===== config.mk =====
export PLATFORM = asap7
export DESIGN_NAME = instr_fetch_flat
export DESIGN_NICKNAME = d
export VERILOG_FILES = /design/src/rtl/instr_fetch_if.sv /design/src/rtl/instr_fetch.sv /design/src/flat_wrapper.sv
export SDC_FILE = /design/constraint.sdc
export NUM_CORES = 1
export LEC_CHECK = 0
export ABC_CLOCK_PERIOD_IN_PS = 498
export BUFFER_PORTS_ARGS = -buffer_cell BUFx2_ASAP7_75t_R
export CAP_MARGIN = 20
export CORE_ASPECT_RATIO = 0.9
export CORE_MARGIN = 1
export CORE_UTILIZATION = 50
export CORNER = BC
export CTS_CLUSTER_SIZE = 40
export DETAILED_ROUTE_END_ITERATION = 10
export GPL_TIMING_DRIVEN = 0
export PLACE_DENSITY = 0.75
export SYNTH_ARGS = -nofsm -noshare
export SYNTH_HDL_FRONTEND = slang
export SYNTH_SLANG_ARGS = --single-unit

===== constraint.sdc =====
# times in ps, capacitances in fF
create_clock -name clk -period 498 [get_ports clk]
set_clock_uncertainty 10 [all_clocks]
set_input_delay 0 -clock clk [delete_from_list [all_inputs] [get_ports clk]]
set_output_delay 0 -clock clk [all_outputs]
set_load 2 [all_outputs]

===== src/rtl/instr_fetch_if.sv =====
// Bundled PC, byte-memory and decoded-instruction signals of the instr_fetch block.
// The slave modport is the fetch unit; the master modport is the surrounding environment.
interface instr_fetch_if #(
   parameter int ADDR_W = 64
);
   logic              pc_valid;
   logic [ADDR_W-1:0] pc_addr;
   logic              pc_ready;
   logic              mem_req;
   logic [ADDR_W-1:0] mem_addr;
   logic              mem_rvalid;
   logic [7:0]        mem_rdata;
   logic              out_valid;
   logic              out_ready;
   logic [3:0]        icode;
   logic [3:0]        ifun;
   logic [3:0]        rA;
   logic [3:0]        rB;
   logic [63:0]       valC;
   logic [ADDR_W-1:0] valP;
   logic              instr_err;

   modport slave (
      input  pc_valid, pc_addr, mem_rvalid, mem_rdata, out_ready,
      output pc_ready, mem_req, mem_addr, out_valid,
      output icode, ifun, rA, rB, valC, valP, instr_err
   );

   modport master (
      output pc_valid, pc_addr, mem_rvalid, mem_rdata, out_ready,
      input  pc_ready, mem_req, mem_addr, out_valid,
      input  icode, ifun, rA, rB, valC, valP, instr_err
   );
endinterface


===== src/rtl/instr_fetch.sv =====
// Y86-style instruction fetch: reads one byte per handshake and assembles the decoded fields.
// Optional INSTR_CHECK_EN flags icode values above 11 through instr_err.
module instr_fetch #(
   parameter int ADDR_W = 64
) (
   input  logic        clk,
   input  logic        rst_n,
   instr_fetch_if.slave bus,
   output logic [1:0]  dbg_state
);

   // Handshakes: a transfer happens on a rising edge where valid and ready are both 1
   // (pc: pc_valid/pc_ready, memory: mem_req/mem_rvalid, result: out_valid/out_ready);
   // the side raising valid holds it and its payload stable until the transfer.
   typedef enum logic [1:0] {
      IDLE  = 2'd0,
      FETCH = 2'd1,
      DONE  = 2'd2
   } state_t;

   state_t            state_q, state_d;
   logic [ADDR_W-1:0] pc_q;
   logic [ADDR_W-1:0] valp_q;
   logic [3:0]        idx_q;
   logic [3:0]        len_q;
   logic [3:0]        icode_q;
   logic [3:0]        ifun_q;
   logic [3:0]        ra_q;
   logic [3:0]        rb_q;
   logic [63:0]       valc_q;

   logic              xfer;
   logic [3:0]        len0;
   logic [3:0]        cur_len;
   logic              last_byte;

   function automatic logic [3:0] decode_len(input logic [3:0] ic);
      logic [3:0] len;
      case (ic)
         4'h0, 4'h1, 4'h9:        len = 4'd1;
         4'h2, 4'h6, 4'hA, 4'hB:  len = 4'd2;
         4'h3, 4'h4, 4'h5:        len = 4'd10;
         4'h7, 4'h8:              len = 4'd9;
         default:                 len = 4'd1;
      endcase
      return len;
   endfunction

   // Byte 0 decides the length in the same cycle it arrives, so a 1-byte instruction ends there.
   assign xfer      = (state_q == FETCH) && bus.mem_rvalid;
   assign len0      = decode_len(bus.mem_rdata[7:4]);
   assign cur_len   = (idx_q == 4'd0) ? len0 : len_q;
   assign last_byte = xfer && (idx_q == cur_len - 4'd1);

   always_ff @(posedge clk or negedge rst_n) begin
      if (!rst_n) state_q <= IDLE;
      else        state_q <= state_d;
   end

   always_comb begin
      state_d = state_q;
      case (state_q)
         IDLE:    if (bus.pc_valid)  state_d = FETCH;
         FETCH:   if (last_byte)     state_d = DONE;
         DONE:    if (bus.out_ready) state_d = IDLE;
         default:                    state_d = IDLE;
      endcase
   end

   assign dbg_state     = state_q;
   assign bus.pc_ready  = (state_q == IDLE);
   assign bus.mem_req   = (state_q == FETCH);
   assign bus.out_valid = (state_q == DONE);
   assign bus.mem_addr  = pc_q + ADDR_W'(idx_q);
   assign bus.icode     = icode_q;
   assign bus.ifun      = ifun_q;
   assign bus.rA        = ra_q;
   assign bus.rB        = rb_q;
   assign bus.valC      = valc_q;
   assign bus.valP      = valp_q;

   always_ff @(posedge clk or negedge rst_n) begin
      if (!rst_n) begin
         pc_q    <= '0;
         valp_q  <= '0;
         idx_q   <= 4'd0;
         len_q   <= 4'd1;
         icode_q <= 4'h0;
         ifun_q  <= 4'h0;
         ra_q    <= 4'hF;
         rb_q    <= 4'hF;
         valc_q  <= 64'd0;
      end else begin
         if ((state_q == IDLE) && bus.pc_valid) begin
            pc_q  <= bus.pc_addr;
            idx_q <= 4'd0;
         end
         if (xfer) begin
            idx_q <= idx_q + 4'd1;
            if (idx_q == 4'd0) begin
               icode_q <= bus.mem_rdata[7:4];
               ifun_q  <= bus.mem_rdata[3:0];
               len_q   <= len0;
               ra_q    <= 4'hF;
               rb_q    <= 4'hF;
               valc_q  <= 64'd0;
               valp_q  <= pc_q + ADDR_W'(len0);
            end else if (((len_q == 4'd2) || (len_q == 4'd10)) && (idx_q == 4'd1)) begin
               ra_q <= bus.mem_rdata[7:4];
               rb_q <= bus.mem_rdata[3:0];
            end else if ((len_q == 4'd9) || (len_q == 4'd10)) begin
               // Shifting in from the top leaves the lowest-address byte in valC[7:0] after 8 bytes.
               valc_q <= {bus.mem_rdata, valc_q[63:8]};
            end
         end
      end
   end

`ifdef INSTR_CHECK_EN
   logic err_q;

   always_ff @(posedge clk or negedge rst_n) begin
      if (!rst_n)                        err_q <= 1'b0;
      else if (xfer && (idx_q == 4'd0))  err_q <= (bus.mem_rdata[7:4] > 4'd11);
   end

   assign bus.instr_err = err_q;
`else
   assign bus.instr_err = 1'b0;
`endif

endmodule


===== src/flat_wrapper.sv =====
// flat-port wrapper written by rule: the top's interface ports become plain ports
module instr_fetch_flat 
#(
   parameter int ADDR_W = 64
)
  (clk, rst_n, dbg_state, bus_pc_valid, bus_pc_addr, bus_mem_rvalid, bus_mem_rdata, bus_out_ready, bus_pc_ready, bus_mem_req, bus_mem_addr, bus_out_valid, bus_icode, bus_ifun, bus_rA, bus_rB, bus_valC, bus_valP, bus_instr_err);
  instr_fetch_if #(.ADDR_W(ADDR_W)) bus_i ();
  input  logic clk;
  input  logic rst_n;
  output logic [1:0] dbg_state;
  input wire logic [$bits(bus_i.pc_valid)-1:0] bus_pc_valid;
  input wire logic [$bits(bus_i.pc_addr)-1:0] bus_pc_addr;
  input wire logic [$bits(bus_i.mem_rvalid)-1:0] bus_mem_rvalid;
  input wire logic [$bits(bus_i.mem_rdata)-1:0] bus_mem_rdata;
  input wire logic [$bits(bus_i.out_ready)-1:0] bus_out_ready;
  output wire logic [$bits(bus_i.pc_ready)-1:0] bus_pc_ready;
  output wire logic [$bits(bus_i.mem_req)-1:0] bus_mem_req;
  output wire logic [$bits(bus_i.mem_addr)-1:0] bus_mem_addr;
  output wire logic [$bits(bus_i.out_valid)-1:0] bus_out_valid;
  output wire logic [$bits(bus_i.icode)-1:0] bus_icode;
  output wire logic [$bits(bus_i.ifun)-1:0] bus_ifun;
  output wire logic [$bits(bus_i.rA)-1:0] bus_rA;
  output wire logic [$bits(bus_i.rB)-1:0] bus_rB;
  output wire logic [$bits(bus_i.valC)-1:0] bus_valC;
  output wire logic [$bits(bus_i.valP)-1:0] bus_valP;
  output wire logic [$bits(bus_i.instr_err)-1:0] bus_instr_err;
  assign bus_i.pc_valid = bus_pc_valid;
  assign bus_i.pc_addr = bus_pc_addr;
  assign bus_i.mem_rvalid = bus_mem_rvalid;
  assign bus_i.mem_rdata = bus_mem_rdata;
  assign bus_i.out_ready = bus_out_ready;
  assign bus_pc_ready = bus_i.pc_ready;
  assign bus_mem_req = bus_i.mem_req;
  assign bus_mem_addr = bus_i.mem_addr;
  assign bus_out_valid = bus_i.out_valid;
  assign bus_icode = bus_i.icode;
  assign bus_ifun = bus_i.ifun;
  assign bus_rA = bus_i.rA;
  assign bus_rB = bus_i.rB;
  assign bus_valC = bus_i.valC;
  assign bus_valP = bus_i.valP;
  assign bus_instr_err = bus_i.instr_err;
  instr_fetch #(.ADDR_W(ADDR_W)) u_core (.clk(clk), .rst_n(rst_n), .bus(bus_i), .dbg_state(dbg_state));
endmodule

==> results.md, run 1 <==
- Outcome: finished clean
- Post-layout min period: 386.5 ps
- Most common cell in the netlist: DFFASRHQNx1
- Syn avg cell area: 0.1428 um^2
- Slew headroom: 49.09%
- Ratio of cells with drive above 1 in the final layout: 50.06%
- N_diodes: 0
- Hold path cells: 8
- Max incr delay on CP: 43 ps
- Fraction of registers with async set/reset: 100.0%
- Clock Latency Late Sink: 75 ps
- Top-area cell type share of the netlist area: 44.69%
- Clock power share: 14.9%
- Worst VDD drop: 0.005755 V
- NumNets Final: 2436
- Chip width: 22.27 um
- HPWL Detailed: 3.823 mm
- Starting DRT DRC Count: 457
- CORE AREA: 365.3 um^2
- RR Startpoint: u_core.pc_q[0]$_DFFE_PN0P_
- Slew @ Worst Pin: 162.9 ps
- Switching pwr: 1697 uW
- Hold_buf cts: 401
- Maxcap violations: 0
- First-pass GRT wire length: 8.419 mm
- Vias in the first global route: 15450
- Routed WL per cell: 2.372 um
- Cells after Synth: 1295
- Internal: 2490 uW
- CTS Buffer Depth: 3
- Hold WC Path Type: in2reg
- Yosys warns: 1
- Delay-heaviest family, CP: simple AND/OR/NAND/NOR gates
- Crit-path cells: BUFx2 -> OR2x2 -> INVx1 -> FAx1 -> MAJx2 -> AO211x2 -> OR4x1 -> OR5x1 -> OA211x2 -> BUFx2
- CTS Buf Count: 27
- CTS sink count: 218
- First-pass iteration count of the detailed router: 4
- Dpl cells: 1937
- Worst Setup End Kind: output port
- Crit path launch type: register
- DR DRC count: 0
- FF+latch count, synth: 218
- Ranking of synthesized cells by area: DFFASRHQNx1 (45%), AO21x1 (6.1%), NOR2x1 (5.7%)
- H-tree depth: 1
- Total negative slack: 0 ps
- Final Hold Viols: 0
- Gate power share: 58.2%
- FMAX: 2587 MHz
- Post-synthesis sequential area ratio: 44.69%
- FP Rows: 67
- Die ar.: 450.8 um^2
- Most frequently used flop master after synthesis: DFFASRHQNx1
- IO Count: 291
- Synth-to-layout area growth: 43.86%
- Final worst slack: 111.5 ps
- Crit Path Max Fanout: 8
- Hold path endpoint: u_core.pc_q[46]$_DFFE_PN0P_
- Post-Layout Cell Count: 2509
- R2r endpoint: u_core.bus.valP[50]$_DFFE_PN0P_
- Power Dens Cells: 15740 mW/mm^2
- GPL Wtd Cong: 0.6240
- Leakage: 0.1355 uW
- Routed WL: 5.952 mm
- Period utilisation layout: 77.61%
- Worst-path clk slew: 13 ps
- TritonCTS clock tree: done
- Switching Share: 40.54%
- Largest net degree at the start of global routing: 85
- Pre-CTS setup slack: 189.5 ps
- Distinct cells, synth: 43
- CP arrival: 376 ps
- Synth area leader: DFFASRHQNx1
- Commonest cells post-synth: DFFASRHQNx1 (218), INVx1 (179), AO21x1 (129)
- Req. time, crit path: 488 ps
- Core Util, Final: 72.81%
- CP Buf/Inv Count: 3
- Setup-failing EPs final: 0
- Hold Startpoint: bus_pc_addr[46]
- Root Driver: BUFx4
- Chip height: 20.24 um
- Via-to-Cell Ratio: 7.033
- RSZ-0062 raised after global routing: false
- Register-to-Register Path Depth: 10
- Port Buffer Count: 289
- Most common cell on crit path: BUFx2
- Worst setup path category: reg2out
- Routed vias: 17650
- Remaining antenna violation count: 0
- Area of the mapped netlist: 184.9 um^2
- Post-CTS Setup Repair Bufs: 0
- Gr ovfl total: 0
- CP max-delay cell: OR4x1
- Max-slew violations: 0
- R2r setup slk: 179 ps
- Gr usage total: 14.64%
- Starting Density: 50.61%
- Seq pwr share: 26.9%
[cells by family (layout without fill, tap and decap cells)]
| kind of cell | Yosys count | count (layout) | share of synthesized area (%) |
|---|---|---|---|
| buf+inv | 285 | 1148 | 9.044 |
| flops | 218 | 218 | 44.69 |
| simple gates | 421 | 421 | 21.40 |
| fa+ha+maj | 5 | 5 | 0.4337 |
| compound gates | 292 | 292 | 18.12 |
| other cells | 2 | 219 | 0.04731 |
| xor+xnor | 72 | 72 | 6.261 |
[sequential cells by signal, summed over array words and instances, names as in the netlist]
| name | count |
|---|---|
| u_core.bus.ifun | 4 |
| u_core.bus.icode | 4 |
| u_core.bus.rB | 4 |
| u_core.idx_q | 4 |
| u_core.len_q | 4 |
| u_core.bus.rA | 4 |
| u_core.pc_q | 64 |
| u_core.dbg_state | 2 |
| u_core.bus.valC | 64 |
| u_core.bus.valP | 64 |
[power by group through the flow]
stage               Combinational (uW)  Sequential, uW  Clock (uW)
floorplan                         1640            1100           0
global placement                  2120            1140           0
detailed placement                2140            1130           0
CTS                               2360            1120         625
global route                      2510            1140         649
finish                            2440            1130         625
[cells in the final DEF, fill, tap and decap left out, drive strengths merged, types with 8 or more instances in the layout]
master / synthesis / layout
OR4: 77 / 77
OA211: 10 / 10
AOI21: 13 / 13
OR3: 76 / 76
AND3: 20 / 20
XOR2: 47 / 47
BUF: 106 / 967
OR5: 19 / 19
NOR3: 8 / 8
OR2: 35 / 35
INV: 179 / 181
AO21: 130 / 130
AND2: 45 / 45
TIEHI: 1 / 218
AO31: 11 / 11
OAI22: 64 / 64
XNOR2: 25 / 25
NAND2: 15 / 15
OAI21: 27 / 27
DFFASRHQN: 218 / 218
OA21: 29 / 29
NOR2: 121 / 121
[worst min-delay path: stages]
cell    delay, ps
BUFx2          10
BUFx2          12
BUFx2          12
BUFx2          12
BUFx2          12
BUFx2          13
AO21x1         14
BUFx2          13
[metal layers]
metal | GRT usage (%) | share of wire (%) | vias to the layer above | wire [um]
M2 | 32.84 | 31 | 9382 | 1832
M3 | 29.86 | 49 | 1729 | 2905
M7 | 0 | 0.050 | - | 3
M5 | 3.482 | 4.9 | 4 | 291
M6 | 0 | 0.10 | 2 | 6
M4 | 5.521 | 15 | 299 | 913
M1 | - | - | 6229 | -
[through the flow]
step           hold WS, ps  total power (uW)  cell area, um^2
6_report             2.221              4187            266.0
3_3_place_gp         4.742              3259            219.4
2_1_floorplan       -35.79              2739            194.4
5_1_grt             -1.547              4298            266.0
3_5_place_dp         4.936              3274            220.1
4_1_cts             -38.35              4105            257.0
[worst max path at each step]
stage                                            from                              end  slack [ps]  cells past startpoint
final                     u_core.idx_q[0]$_DFFE_PN0P_                 bus_mem_addr[54]         112                     10
after global routing       u_core.pc_q[0]$_DFFE_PN0P_                 bus_mem_addr[54]         102                     10
after CTS                 u_core.idx_q[0]$_DFFE_PN0P_                 bus_mem_addr[54]         114                     10
after detailed placement   u_core.pc_q[0]$_DFFE_PN0P_  u_core.bus.valP[50]$_DFFE_PN0P_         189                     10
after global placement                          rst_n     u_core.bus.rB[3]$_DFFE_PN1P_          83                      1
after floorplan            u_core.pc_q[0]$_DFFE_PN0P_  u_core.bus.valP[50]$_DFFE_PN0P_         216                     10
[area by class of cell]
class,instances,area [um^2]
timing repair buffer,816,60.23
multi-input combinational,790,85.45
tie,219,9.579
tap,134,3.907
buffer,106,8.894
clock inverter,2,0.1750
fill,1675,99.35
inverter,179,7.829
clock buffer,45,7.290
sequential,218,82.64
Note: power is estimated with default switching activity, not from simulation.
==> run 2, diff against run 1 <==
- ABC_AREA: not set -> 1
- ABC_CLOCK_PERIOD_IN_PS: 498 -> 370
- PLACE_DENSITY: 0.75 -> 0.74
- clock period: 498 -> 370 ps (I/O delays scaled with it)
==> run 2 against run 1 <==
Against the previous run: sequential share of layout area shrank 1.4 points; die area grew 6.0%; clock power grew 30%; global-route usage is essentially flat; core utilization shrank 1.2 points; clock-buffer cell count shrank 3; total power grew 37%; wire length grew 3.0%; worst hold slack gained 1.9 ps.
==> results.md, run 2 <==
- Outcome: finished clean (unchanged)
- FF+latch count, synth: 218 (unchanged)
- Power Dens Cells: 20520 mW/mm^2 (was 15740 mW/mm^2)
- DR DRC count: 0 (unchanged)
- Worst-path clk slew: 12 ps (was 13 ps)
- N_diodes: 0 (unchanged)
- M3 WL: 3.244 mm (was 2.905 mm)
- Largest net degree at the start of global routing: 76 (was 85)
- Syn avg cell area: 0.1370 um^2 (was 0.1428 um^2)
- Distinct cells, synth: 42 (was 43)
- First-pass GRT wire length: 8.852 mm (was 8.419 mm)
- Synth-to-layout area growth: 41.38% (was 43.86%)
- First-pass iteration count of the detailed router: 4 (unchanged)
- Cells after Synth: 1439 (was 1295)
- CTS sink count: 218 (unchanged)
- IO Count: 291 (unchanged)
- Most frequently used flop master after synthesis: DFFASRHQNx1 (unchanged)
- Port Buffer Count: 289 (unchanged)
- Clock Latency Late Sink: 76 ps (was 75 ps)
- Req. time, crit path: 360 ps (was 488 ps)
- Crit path launch type: register (unchanged)
- Starting DRT DRC Count: 414 (was 457)
- Yosys warns: 1 (unchanged)
- Maxcap violations: 0 (unchanged)
- Worst VDD drop: 0.007747 V (was 0.005755 V)
- Most common cell in the netlist: INVx1 (was DFFASRHQNx1)
- DR WL M4: 776 um (was 913 um)
- CTS Buf Count: 26 (was 27)
- Worst Setup End Kind: output port (unchanged)
- Post-synthesis sequential area ratio: 41.92% (was 44.69%)
- Gr usage total: 14.67% (was 14.64%)
- Switching Share: 42.12% (was 40.54%)
- Switching pwr: 2409 uW (was 1697 uW)
- Wl on M2: 1.855 mm (was 1.832 mm)
- Pre-CTS setup slack: 8.701 ps (was 189.5 ps)
- Period utilisation layout: 97.38%
- Final worst slack: 9.677 ps (was 111.5 ps)
- Routed vias: 17950 (was 17650)
- Fraction of registers with async set/reset: 100.0% (unchanged)
- Slew headroom: 29.75% (was 49.09%)
- Vias in the first global route: 16080 (was 15450)
- Routed WL: 6.129 mm (was 5.952 mm)
- Total negative slack: 0 ps (unchanged)
- Post-layout min period: 360.3 ps
- TritonCTS clock tree: done (unchanged)
- Ranking of synthesized cells by area: DFFASRHQNx1 (42%), NOR2x1 (9.6%), AO21x1 (6.9%) (was DFFASRHQNx1 (45%), AO21x1 (6.1%), NOR2x1 (5.7%))
- Worst setup path category: reg2out (unchanged)
- Core Util, Final: 71.58% (was 72.81%)
- Leakage: 0.1431 uW (was 0.1355 uW)
- Final Hold Viols: 0 (unchanged)
- Area of the mapped netlist: 197.1 um^2 (was 184.9 um^2)
- CP arrival: 350 ps (was 376 ps)
- CTS Buffer Depth: 3 (unchanged)
- Root Driver: BUFx4 (unchanged)
- Internal: 3311 uW (was 2490 uW)
- H-tree depth: 1 (unchanged)
- Crit Path Max Fanout: 7 (was 8)
- FP Rows: 69 (was 67)
- GPL Wtd Cong: 0.6461 (was 0.6240)
- CORE AREA: 389.3 um^2 (was 365.3 um^2)
- Chip height: 20.84 um (was 20.24 um)
- Slew @ Worst Pin: 224.8 ps (was 162.9 ps)
- Hold WC Path Type: in2reg (unchanged)
- Starting Density: 50.63% (was 50.61%)
- Most common cell after layout, fill and taps aside: BUFx2 (unchanged)
- Ratio of cells with drive above 1 in the final layout: 47.22% (was 50.06%)
- Max-slew violations: 0 (unchanged)
- HPWL Detailed: 4.246 mm (was 3.823 mm)
- Commonest cells after routing, fill and taps aside: BUFx2 (870), INVx1 (226), DFFASRHQNx1 (218), TIEHIx1 (218), NOR2x1 (216) (was BUFx2 (890), DFFASRHQNx1 (218), TIEHIx1 (218))
- Remaining antenna violation count: 0 (unchanged)
- Die ar.: 477.7 um^2 (was 450.8 um^2)
- Top sig layer: M5 (was M7)
- Fillers: 1817 (was 1675)
- Via-to-Cell Ratio: 6.755 (was 7.033)
- Routed WL per cell: 2.306 um (was 2.372 um)
- FMAX: 2775 MHz
- Synth area leader: DFFASRHQNx1 (unchanged)
- Chip width: 22.93 um (was 22.27 um)
- Total power: 5720 uW (was 4187 uW)
- Commonest cells post-synth: INVx1 (227), DFFASRHQNx1 (218), NOR2x1 (216) (was DFFASRHQNx1 (218), INVx1 (179), AO21x1 (129))
- Seq pwr share: 26.8% (was 26.9%)
- Setup-failing EPs final: 0 (unchanged)
- Gate power share: 58.9% (was 58.2%)
- Clock power share: 14.2% (was 14.9%)
- Top-area cell type share of the netlist area: 41.92% (was 44.69%)
- NumNets Final: 2583 (was 2436)
- Gr ovfl total: 0 (unchanged)
## run 2: final cells by class
class                      instances  area (um^2)  area share, %
timing repair buffer             820        60.94          21.87
multi-input combinational        899        96.81          34.74
clock inverter                     2       0.1458        0.05231
inverter                         239        10.69          3.835
buffer                            81        6.911          2.480
sequential                       218        82.64          29.65
tie                              219        9.579          3.437
tap                              138        4.024          1.444
clock buffer                      42        6.955          2.495
## run 2: what timing repair did
| action | CTS | global route |
|---|---|---|
| setup endpoints to repair | 11 | 15 |
| pin swaps | 1 | 2 |
| endpoints found under the hold margin | 327 | 24 |
| setup buffers | 1 | 1 |
| hold buffers | 429 | 96 |
| cloned | 0 | 0 |
## run 2: final timing paths
check                                                 from                              end  slack (ps)  depth (start not counted)
hold / removal                            bus_mem_rdata[1]     u_core.bus.rB[1]$_DFFE_PN1P_           4                          8
setup reg to reg                u_core.pc_q[0]$_DFFE_PN0P_  u_core.bus.valP[63]$_DFFE_PN0P_          14                         12
setup / recovery                u_core.pc_q[1]$_DFFE_PN0P_                 bus_mem_addr[49]          10                         11
min in group asynchronous                            rst_n     u_core.bus.rB[0]$_DFFE_PN1P_           6                          8
max in group asynchronous                            rst_n   u_core.bus.valC[4]$_DFFE_PN0P_         256                         10
hold reg to reg            u_core.bus.valP[35]$_DFFE_PN0P_  u_core.bus.valP[35]$_DFFE_PN0P_          29                          1
## run 2: per-stage QoR
step	std cells	cell area [um^2]	hold slack, ps
3_3_place_gp	2083	231.7	-2.605
2_1_floorplan	1656	206.6	-35.79
6_report	2658	278.7	4.165
3_5_place_dp	2085	232.4	-2.040
4_1_cts	2559	271.0	-39.77
5_1_grt	2658	278.7	0.3610
## run 2: cell families after synthesis
logic type / count (synthesis) / synth area share [%]
flops: 218 / 41.92
xor+xnor: 95 / 7.796
compound gates: 316 / 17.39
simple gates: 486 / 23.72
fa+ha+maj: 2 / 0.2071
buf+inv: 320 / 8.920
other cells: 2 / 0.04438
## run 2: critical path, cell delays in order, from the launching register on
cell	delay (ps)
DFFASRHQNx1	47
INVx1	26
FAx1	32
INVx1	20
NAND3x2	22
NAND2x2	17
AND2x4	24
NAND2x2	15
NOR2x2	14
NAND2x1	10
XOR2x2	24
BUFx2	16
## run 2: layer usage
metal	track usage (%)	up-vias
M7	0	-
M6	0	0
M5	3.163	0
M4	3.753	253
M3	33.12	1501
M2	30.91	9763
M1	-	6437
## run 2: power by group through the flow
| stage | clock (uW) | sequential [uW] | combinational [uW] |
|---|---|---|---|
| after floorplan | 0 | 1490 | 2300 |
| after CTS | 815 | 1520 | 3280 |
| after global placement | 0 | 1540 | 2960 |
| final | 814 | 1530 | 3370 |
| after global routing | 845 | 1550 | 3480 |
| after detailed placement | 0 | 1540 | 2990 |
